===== src/rtl/writeback_arbiter_if.sv =====
// Signal bundle between the writeback buffer, long-latency unit and register-file port.
// The master side drives requests; the slave side (the arbiter) drives the write port.
interface writeback_arbiter_if #(
  parameter int DATA_W = 64,
  parameter int ADDR_W = 5
) ();
  logic              wb_regwrite;
  logic [ADDR_W-1:0] wb_addr;
  logic [DATA_W-1:0] wb_data;
  logic              wb_setflags;
  logic [3:0]        wb_flags;
  logic              lu_valid;
  logic              lu_ready;
  logic [ADDR_W-1:0] lu_addr;
  logic [DATA_W-1:0] lu_data;
  logic              rf_we;
  logic [ADDR_W-1:0] rf_addr;
  logic [DATA_W-1:0] rf_data;
  logic              flags_we;
  logic [3:0]        flags_out;
  logic              halt;
  logic [1:0]        fifo_count;

  modport master (
    output wb_regwrite, wb_addr, wb_data, wb_setflags, wb_flags,
    output lu_valid, lu_addr, lu_data,
    input  lu_ready, rf_we, rf_addr, rf_data, flags_we, flags_out, halt, fifo_count
  );

  modport slave (
    input  wb_regwrite, wb_addr, wb_data, wb_setflags, wb_flags,
    input  lu_valid, lu_addr, lu_data,
    output lu_ready, rf_we, rf_addr, rf_data, flags_we, flags_out, halt, fifo_count
  );
endinterface


===== src/rtl/writeback_arbiter.sv =====
// Shares the register-file write port between the pipeline (priority) and a 2-entry
// FIFO of long-latency results; a one-cycle halt steals the port when the FIFO starves.
module writeback_arbiter #(
  parameter int DATA_W       = 64,
  parameter int ADDR_W       = 5,
  parameter int STARVE_LIMIT = 4
) (
  input  logic                clk,
  input  logic                rst,
  writeback_arbiter_if.slave  bus
);

  localparam int              CNT_W    = $clog2(STARVE_LIMIT + 1);
  localparam logic [0:0]      ST_PASS  = 1'b0;
  localparam logic [0:0]      ST_STEAL = 1'b1;
  localparam logic [ADDR_W-1:0] XZR    = ADDR_W'(31);
  localparam logic [CNT_W-1:0] LIMIT_C = CNT_W'(STARVE_LIMIT);
  localparam logic [CNT_W-1:0] ONE_C   = CNT_W'(1);

  logic [0:0]        r_state;
  logic              r_halt;
  logic [1:0]        r_count;
  logic              r_rd_ptr;
  logic              r_wr_ptr;
  logic [CNT_W-1:0]  r_starve_cnt;
  logic [ADDR_W-1:0] r_fifo_addr [2];
  logic [DATA_W-1:0] r_fifo_data [2];

  logic              w_nonempty;
  logic              w_full;
  logic              w_pipe_win;
  logic              w_fifo_win;
  logic              w_starving;
  logic              w_steal_req;
  logic              w_push;
  logic              w_lu_ready;
  logic [0:0]        w_next_state;
  logic [ADDR_W-1:0] w_win_addr;
  logic [DATA_W-1:0] w_win_data;

  // Port arbitration, FIFO handshake and steal decision.
  always_comb begin
    w_nonempty  = (r_count != 2'd0);
    w_full      = (r_count == 2'd2);
    w_pipe_win  = (r_state == ST_PASS) && bus.wb_regwrite;
    w_fifo_win  = w_nonempty && !w_pipe_win;
    w_starving  = w_pipe_win && w_nonempty;
    w_lu_ready  = rst && !w_full;
    w_push      = bus.lu_valid && w_lu_ready;
    // Steal on the LIMIT-th consecutive starved cycle, or when a result is stuck behind a full FIFO.
    w_steal_req = w_pipe_win &&
                  ((w_starving && ((r_starve_cnt + ONE_C) == LIMIT_C)) ||
                   (w_full && bus.lu_valid));
    case (r_state)
      ST_PASS:  w_next_state = w_steal_req ? ST_STEAL : ST_PASS;
      ST_STEAL: w_next_state = ST_PASS;
      default:  w_next_state = ST_PASS;
    endcase
    if (w_pipe_win) begin
      w_win_addr = bus.wb_addr;
      w_win_data = bus.wb_data;
    end else begin
      w_win_addr = r_fifo_addr[r_rd_ptr];
      w_win_data = r_fifo_data[r_rd_ptr];
    end
  end

  // Drive the register-file and flags ports.
  always_comb begin
    bus.rf_we      = (w_pipe_win || w_fifo_win) && (w_win_addr != XZR);
    bus.rf_addr    = w_win_addr;
    bus.rf_data    = w_win_data;
    bus.flags_we   = (r_state == ST_PASS) && bus.wb_setflags;
    bus.flags_out  = bus.wb_flags;
    bus.lu_ready   = w_lu_ready;
    bus.halt       = r_halt;
    bus.fifo_count = r_count;
  end

  // State, occupancy, pointers and starvation counter.
  always_ff @(posedge clk or negedge rst) begin
    if (!rst) begin
      r_state      <= ST_PASS;
      r_halt       <= 1'b0;
      r_count      <= 2'd0;
      r_rd_ptr     <= 1'b0;
      r_wr_ptr     <= 1'b0;
      r_starve_cnt <= '0;
    end else begin
      r_state <= w_next_state;
      r_halt  <= (w_next_state == ST_STEAL);
      case ({w_push, w_fifo_win})
        2'b10:   r_count <= r_count + 2'd1;
        2'b01:   r_count <= r_count - 2'd1;
        default: r_count <= r_count;
      endcase
      if (w_push) begin
        r_wr_ptr <= ~r_wr_ptr;
      end
      if (w_fifo_win) begin
        r_rd_ptr <= ~r_rd_ptr;
      end
      if (w_next_state == ST_STEAL) begin
        r_starve_cnt <= '0;
      end else if (w_starving) begin
        r_starve_cnt <= (r_starve_cnt == LIMIT_C) ? LIMIT_C : (r_starve_cnt + ONE_C);
      end else begin
        r_starve_cnt <= '0;
      end
    end
  end

  // FIFO storage; contents are don't-care after reset.
  always_ff @(posedge clk) begin
    if (w_push) begin
      r_fifo_addr[r_wr_ptr] <= bus.lu_addr;
      r_fifo_data[r_wr_ptr] <= bus.lu_data;
    end
  end

endmodule


===== src/flat_wrapper.sv =====
// flat-port wrapper written by rule: the top's interface ports become plain ports
module writeback_arbiter_flat 
#(
  parameter int DATA_W       = 64,
  parameter int ADDR_W       = 5,
  parameter int STARVE_LIMIT = 4
)
  (clk, rst, bus_wb_regwrite, bus_wb_addr, bus_wb_data, bus_wb_setflags, bus_wb_flags, bus_lu_valid, bus_lu_addr, bus_lu_data, bus_lu_ready, bus_rf_we, bus_rf_addr, bus_rf_data, bus_flags_we, bus_flags_out, bus_halt, bus_fifo_count);
  writeback_arbiter_if #(.DATA_W(DATA_W), .ADDR_W(ADDR_W)) bus_i ();
  input  logic clk;
  input  logic rst;
  input wire logic [$bits(bus_i.wb_regwrite)-1:0] bus_wb_regwrite;
  input wire logic [$bits(bus_i.wb_addr)-1:0] bus_wb_addr;
  input wire logic [$bits(bus_i.wb_data)-1:0] bus_wb_data;
  input wire logic [$bits(bus_i.wb_setflags)-1:0] bus_wb_setflags;
  input wire logic [$bits(bus_i.wb_flags)-1:0] bus_wb_flags;
  input wire logic [$bits(bus_i.lu_valid)-1:0] bus_lu_valid;
  input wire logic [$bits(bus_i.lu_addr)-1:0] bus_lu_addr;
  input wire logic [$bits(bus_i.lu_data)-1:0] bus_lu_data;
  output wire logic [$bits(bus_i.lu_ready)-1:0] bus_lu_ready;
  output wire logic [$bits(bus_i.rf_we)-1:0] bus_rf_we;
  output wire logic [$bits(bus_i.rf_addr)-1:0] bus_rf_addr;
  output wire logic [$bits(bus_i.rf_data)-1:0] bus_rf_data;
  output wire logic [$bits(bus_i.flags_we)-1:0] bus_flags_we;
  output wire logic [$bits(bus_i.flags_out)-1:0] bus_flags_out;
  output wire logic [$bits(bus_i.halt)-1:0] bus_halt;
  output wire logic [$bits(bus_i.fifo_count)-1:0] bus_fifo_count;
  assign bus_i.wb_regwrite = bus_wb_regwrite;
  assign bus_i.wb_addr = bus_wb_addr;
  assign bus_i.wb_data = bus_wb_data;
  assign bus_i.wb_setflags = bus_wb_setflags;
  assign bus_i.wb_flags = bus_wb_flags;
  assign bus_i.lu_valid = bus_lu_valid;
  assign bus_i.lu_addr = bus_lu_addr;
  assign bus_i.lu_data = bus_lu_data;
  assign bus_lu_ready = bus_i.lu_ready;
  assign bus_rf_we = bus_i.rf_we;
  assign bus_rf_addr = bus_i.rf_addr;
  assign bus_rf_data = bus_i.rf_data;
  assign bus_flags_we = bus_i.flags_we;
  assign bus_flags_out = bus_i.flags_out;
  assign bus_halt = bus_i.halt;
  assign bus_fifo_count = bus_i.fifo_count;
  writeback_arbiter #(.DATA_W(DATA_W), .ADDR_W(ADDR_W), .STARVE_LIMIT(STARVE_LIMIT)) u_core (.clk(clk), .rst(rst), .bus(bus_i));
endmodule

===== config.mk =====
export PLATFORM = ihp-sg13g2
export DESIGN_NAME = writeback_arbiter_flat
export DESIGN_NICKNAME = d
export VERILOG_FILES = /design/src/rtl/writeback_arbiter_if.sv /design/src/rtl/writeback_arbiter.sv /design/src/flat_wrapper.sv
export SDC_FILE = /design/constraint.sdc
export NUM_CORES = 1
export LEC_CHECK = 0
export BUFFER_PORTS_ARGS = -buffer_cell sg13g2_buf_2
export CAP_MARGIN = 30
export CORE_UTILIZATION = 57
export DETAILED_ROUTE_END_ITERATION = 10
export PLACE_DENSITY = 0.9
export SYNTH_ARGS = -nofsm -noshare
export SYNTH_HDL_FRONTEND = slang
export SYNTH_SLANG_ARGS = --single-unit

===== constraint.sdc =====
create_clock -name clk -period 2.9 [get_ports clk]
set_clock_uncertainty 0.2 [all_clocks]
set_input_delay 0.145 -clock clk [delete_from_list [all_inputs] [get_ports clk]]
set_output_delay 0.145 -clock clk [all_outputs]
set_load 0.05 [all_outputs]

==> results of run 1 <==
-- sequential cells by signal, summed over array words and instances (netlist names) --
signal                 count
u_core.r_fifo_addr        10
u_core.r_rd_ptr            1
u_core.r_wr_ptr            1
u_core.r_state             1
u_core.r_starve_cnt        3
u_core.r_fifo_data       128
u_core.bus.fifo_count      2
-- per-layer routing --
| layer | GRT usage | wire, um | up-vias | part of all wire |
|---|---|---|---|---|
| Metal1 | - | - | 3195 | - |
| Metal5 | 0 | 0 | - | 0 |
| Metal3 | 0.165 | 12100 | 195 | 0.39 |
| Metal2 | 0.327 | 18000 | 2873 | 0.58 |
| Metal4 | 0.00208 | 1060 | 0 | 0.034 |
-- how the worst max path moves through the flow --
stage / from / end / slack [ns] / depth (start not counted)
after CTS: bus_wb_regwrite / bus_rf_data[55] / 0.75 / 9
after floorplan: u_core.r_state / bus_rf_we / 1.02 / 5
after global placement: u_core.bus.fifo_count[0] / u_core.r_fifo_data[1][15] / 1.09 / 7
after global routing: u_core.r_state / bus_rf_data[57] / 0.58 / 7
after detailed placement: u_core.bus.fifo_count[0] / u_core.r_fifo_data[1][14] / 1.04 / 7
final: bus_wb_regwrite / bus_rf_data[6] / 0.72 / 9
-- worst max-delay path: cells and delay by family --
kind / cells / cell delay [ns]
buffers and inverters: 6 / 1.26
AND/OR/NAND/NOR: 2 / 0.36
AO/OA/AOI/OAI: 1 / 0.07
-- power breakdown --
part,switching (mW),internal (mW),total (mW)
clock network,0.733,1.65,2.38
registers,0.370,4.07,4.44
logic,1.66,1.32,2.98
-- kinds of logic after synthesis --
kind of cell           count (synthesis)  synth area share
AO/OA/AOI/OAI                        136            0.0957
XOR/XNOR                               4           0.00450
buffers and inverters                 53            0.0417
flip-flops                           146             0.554
multiplexers                         146             0.205
other                                  1          0.000562
AND/OR/NAND/NOR                      153            0.0986
-- layout make-up --
type,count,share of cell area
sequential,146,0.384
inverter,2,0.000585
timing repair buffer,357,0.196
multi-input combinational,439,0.280
clock inverter,14,0.00409
tie,138,0.0538
clock buffer,49,0.0808
-- synthesized netlist by cell type, drive strengths merged --
library cell  count
nor2b            68
nand4             1
inv               2
o21ai            69
and4              2
nand2            68
dfrbpq          146
a22oi             1
nand3             2
xnor2             3
nor3              2
nor2              5
tiehi             1
mux2            146
buf              51
nand2b            2
or2               1
and2              2
xor2              1
a21oi            66
==> out/results.tsv, run 1 <==
stage	metric	value	unit
grt	grt_pass1_wl	46600	um
sta	hold_ws	0.0828	ns
route	drtAntennaViolNets	0	
route	num_vias	6263	
finish	fin_cells	1145	
worst_hold_path	min_from	u_core.r_starve_cnt[0]	
finish	nets	1280	
worst_setup_path	cp-start-kind	primary input	
worst_setup_path	cp-end-kind	output port	
clocking	cts_resized	0	
placed_design	placed_cell_area	15900	um^2
worst_hold_path	hold_class	reg -> reg	
floorplan	ioPinCount	226	
clocking	cts_setup_buffers	0	
outcome	violations	fanout limit	
finish	n_antenna_cell	0	
logic_synthesis	ys_seq_area_frac	0.554	
logic_synthesis	synth_warnings	1	
sta	fin_setup_tns	0	ns
placed_design	place_congestion	0.580	
worst_setup_path	crit_type	in -> out	
floorplan	die_area	34400	um^2
logic_synthesis	postSynthAreaPerCell	20.2	um^2
power	leakage	412	nW
finish	fillers	709	
sta	fmax	458	MHz
logic_synthesis	synthCells	639	
power	ir_drop	0.00973	V
route	wl	31100	um
sta	post-route-min-period	2.18	ns
worst_hold_path	whs_path_depth	1	
worst_setup_path	r2r_cells	7	
finish	seq_area	7150	um^2
power	p_per_area	527	nW/um^2
clocking	clk-insertion-delay-late	0.36	ns
clocking	clock_sinks	146	
floorplan	rows	39	
logic_synthesis	synth.cell_area	12900	um^2
logic_synthesis	ys_seq_elements	146	
outcome	status	complete, but fails checks	
sta	hold_viol_final	0	
placed_design	dp_hpwl	20600	um
logic_synthesis	yosysTopAreaCellShare	0.554	
grt	overflow	0	
placed_design	dpl.cell_count	1010	
floorplan	coreArea	22100	um^2
worst_setup_path	reg2reg_to	u_core.r_fifo_data[1][26]	
floorplan	initial_core_util	0.583	
sta	setup_viol	0	
grt	grt_max_degree	17	
flow_run	cap_violations	0	
sta	drv_slew	0	
worst_setup_path	path_common_cell	buf_1	
power	total_power	9.81	mW
worst_setup_path	cp.arrival	1.84	ns
worst_setup_path	crit_path_max_incr_delay	0.35	ns
sta	rsz0062_at_grt	no	
grt	antenna_found_initial	0	
placed_design	post-place-ws	1.04	ns
finish	multiInputGateArea	5220	um^2
logic_synthesis	ys_types	25	
logic_synthesis	synthTopCellsByArea	dfrbpq_1 (55%), mux2_1 (21%), o21ai_1 (4.8%)	
clocking	clk_path_buf_depth	3	
floorplan	die_x	186	um
grt	grt_pass1_vias	6419	
sta	drv_fanout	1	
route	drt_iter0_drc	365	
finish	mostFrequentLayoutCell	buf_2	
worst_hold_path	min_delay_worst_endpoint	u_core.r_starve_cnt[0]	
finish	area_delta_synth_final	44.1	%
finish	drive_gt1_frac	0.238	
route	drc	0	
clocking	numCtsBuffers	49	
worst_setup_path	r2r_start	u_core.bus.fifo_count[0]	
sta	max-slew-margin-rel	0.854	
finish	fin_area	18600	um^2
finish	fin_util	0.840	
clocking	hold_buffers	72	
placed_design	portBuffers	217	
route	first_pass_iters	4	
grt	track_usage	0.119	
sta	worstMarginPinSlew	0.367	ns
floorplan	num_tap_cells	0	
route	avgViaCountPerCell	5.47	
logic_synthesis	yosys.area.top_type	dfrbpq_1	
sta	setup_ws	0.717	ns
worst_setup_path	crit_path_max_fanout	8	
clocking	cts_tree	done	
worst_setup_path	worstPathRequired	2.56	ns
clocking	path_clk_slew	0.02	ns
finish	final_cell_mix	buf_2 (223), mux2_1 (146), dfrbpq_1 (146), tiehi (138), dlygate4sd3_1 (72)	
worst_setup_path	crit_path_cell_trace	dlygate4sd3_1 -> buf_2 -> nor2b_1 -> buf_1 -> buf_1 -> buf_1 -> nand2_1 -> o21ai_1 -> buf_2	
floorplan	die-height	186	um
worst_setup_path	worst_path_max_delay_cell	dlygate4sd3_1	
clocking	ctsHtreeMaxLevel	5	
route	wl_per_cell	27.2	um
clocking	clockRootBuffer	buf_8	
worst_setup_path	rrSetupSlack	0.94	ns
sta	finalCritPeriodShare	0.753	
(Power assumes the default switching activity.)
==> run 2, diff against run 1 <==
- CORE_UTILIZATION: 57 -> 48
- PLACE_DENSITY: 0.9 -> 0.81
- clock period: 2.9 -> 1.9 ns (I/O delays scaled with it)
==> run 2 against run 1 <==
Net effect:
- the flow still finishes with violations (fanout limit)
- via count decreased by 6.6%
- critical path depth down 2
- clock power increased by 50%
==> out/results.tsv, run 2 (synthesized netlist as in run 1, its figures left out) <==
stage	metric	value	unit
outcome	status	complete, but fails checks	
outcome	violations	fanout limit	
sta	hold_viol_final	0	
clocking	clk_path_buf_depth	3	
sta	finalCritPeriodShare	0.944	
sta	worstMarginPinSlew	0.280	ns
clocking	clockRootBuffer	buf_8	
floorplan	die_area	39600	um^2
floorplan	rows	43	
worst_setup_path	cp-start-kind	flop	
worst_setup_path	crit_type	reg -> out	
sta	fmax	558	MHz
route	wl	27400	um
grt	track_usage	0.0910	
sta	post-route-min-period	1.79	ns
clocking	path_clk_slew	0.02	ns
worst_setup_path	crit_path_max_fanout	8	
floorplan	initial_core_util	0.485	
clocking	ctsHtreeMaxLevel	5	
finish	largest_reg_flops	128	
finish	top_regs	u_core.r_fifo_data: 128 flops, u_core.r_fifo_addr: 10 flops, u_core.r_starve_cnt: 3 flops	
power	p_per_area	786	nW/um^2
floorplan	ioPinCount	226	
clocking	numCtsBuffers	49	
worst_setup_path	cp.arrival	1.50	ns
worst_hold_path	hold_class	in -> reg	
clocking	cts_tree	done	
placed_design	dpl.cell_count	1022	
finish	fin_cells	1161	
placed_design	portBuffers	217	
flow_run	cap_violations	0	
worst_setup_path	crit_buf_inv	4	
worst_setup_path	cp-end-kind	output port	
grt	grt_pass1_wl	41800	um
finish	final_cell_mix	buf_2 (234), mux2_1 (146), dfrbpq_1 (145), tiehi (138), dlygate4sd3_1 (76)	
route	first_pass_iters	4	
finish	nets	1296	
sta	fin_setup_tns	0	ns
worst_setup_path	worstPathRequired	1.60	ns
power	leakage	656	nW
route	drt_iter0_drc	240	
worst_setup_path	crit_path_cell_trace	buf_1 -> buf_2 -> buf_1 -> nor2b_1 -> a21oi_1 -> o21ai_1 -> buf_2	
sta	drv_fanout	1	
finish	n_antenna_cell	0	
grt	grt_max_degree	17	
clocking	clock_sinks	146	
grt	overflow	0	
grt	antenna_found_initial	0	
sta	drv_slew	0	
route	drtAntennaViolNets	0	
placed_design	place_congestion	0.555	
sta	max-slew-margin-rel	0.888	
floorplan	die_x	199	um
finish	mostFrequentLayoutCell	buf_2	
route	wl_per_cell	23.6	um
worst_setup_path	crit_path_max_incr_delay	0.26	ns
grt	grt_pass1_vias	6265	
sta	hold_ws	0.0232	ns
route	avgViaCountPerCell	5.04	
finish	regMostFlops	u_core.r_fifo_data	
route	drc	0	
clocking	clk-insertion-delay-late	0.36	ns
floorplan	coreArea	26600	um^2
worst_setup_path	worst_path_max_delay_cell	dfrbpq_2	
finish	drive_gt1_frac	0.250	
finish	area_delta_synth_final	45.9	%
sta	setup_viol	0	
floorplan	die-height	199	um
floorplan	num_tap_cells	0	
route	num_vias	5847	
power	ir_drop	0.0103	V
clocking	cts_setup_buffers	0	
placed_design	dp_hpwl	20300	um
power	total_power	14.8	mW
placed_design	post-place-ws	0.310	ns
sta	setup_ws	0.107	ns
sta	rsz0062_at_grt	no	
worst_setup_path	path_delay_family	buffers and inverters	
## run 2: cell count changes in the layout (fill, tap and decap cells not counted), sizes merged
| cell | change |
|---|---|
| buf | +12 |
| dlygate4sd3 | +4 |
## run 2: metrics by stage
stage	utilization	area, um^2
2_1_floorplan	-	13900
5_1_grt	0.708	18800
4_1_cts	0.708	18800
6_report	0.708	18800
3_3_place_gp	0.602	16000
3_5_place_dp	0.602	16000
## run 2: timing repair
action	in CTS	in global routing
setup endpoints to repair	8	9
hold buffers	76	0
endpoints found under the hold margin	157	0
gates cloned	0	0
gates resized for setup	1	4
## run 2: worst reg2reg max path, delay by kind of cell, from the launching register on
| kind | cells | stage delay, ns |
|---|---|---|
| AND/OR/NAND/NOR | 3 | 0.50 |
| buffers and inverters | 2 | 0.35 |
| flip-flops | 1 | 0.22 |
| multiplexers | 1 | 0.16 |
## run 2: layout make-up
cell class	instances	area, um^2
clock inverter	14	76.2
clock buffer	49	1500
sequential	146	7150
timing repair buffer	373	3880
tie	138	1000
inverter	2	10.9
multi-input combinational	439	5220
fill	1152	7770
## run 2: layer usage
| metal | routed length (um) | up-vias | GRT usage |
|---|---|---|---|
| Metal4 | 437 | 0 | 0.00123 |
| Metal2 | 15600 | 2556 | 0.234 |
| Metal3 | 11400 | 71 | 0.138 |
| Metal5 | 0 | - | 0 |
| Metal1 | - | 3220 | - |
## run 2: worst paths after layout
path                                     startpoint                         to  slack (ns)  cells past startpoint
setup / recovery                    u_core.r_rd_ptr            bus_rf_data[53]        0.11                      7
hold / removal                      bus_wb_regwrite             u_core.r_state        0.02                      4
setup reg to reg           u_core.bus.fifo_count[0]  u_core.r_fifo_data[1][51]        0.36                      6
hold reg to reg                     u_core.r_wr_ptr            u_core.r_wr_ptr        0.10                      1
max in group asynchronous                       rst            u_core.r_rd_ptr        1.15                      3
min in group asynchronous                       rst   u_core.bus.fifo_count[1]        0.12                      2
## run 2: power breakdown
part	switching, mW	internal [mW]
clock	1.06	2.51
combinational	2.40	2.08
sequential	0.534	6.22
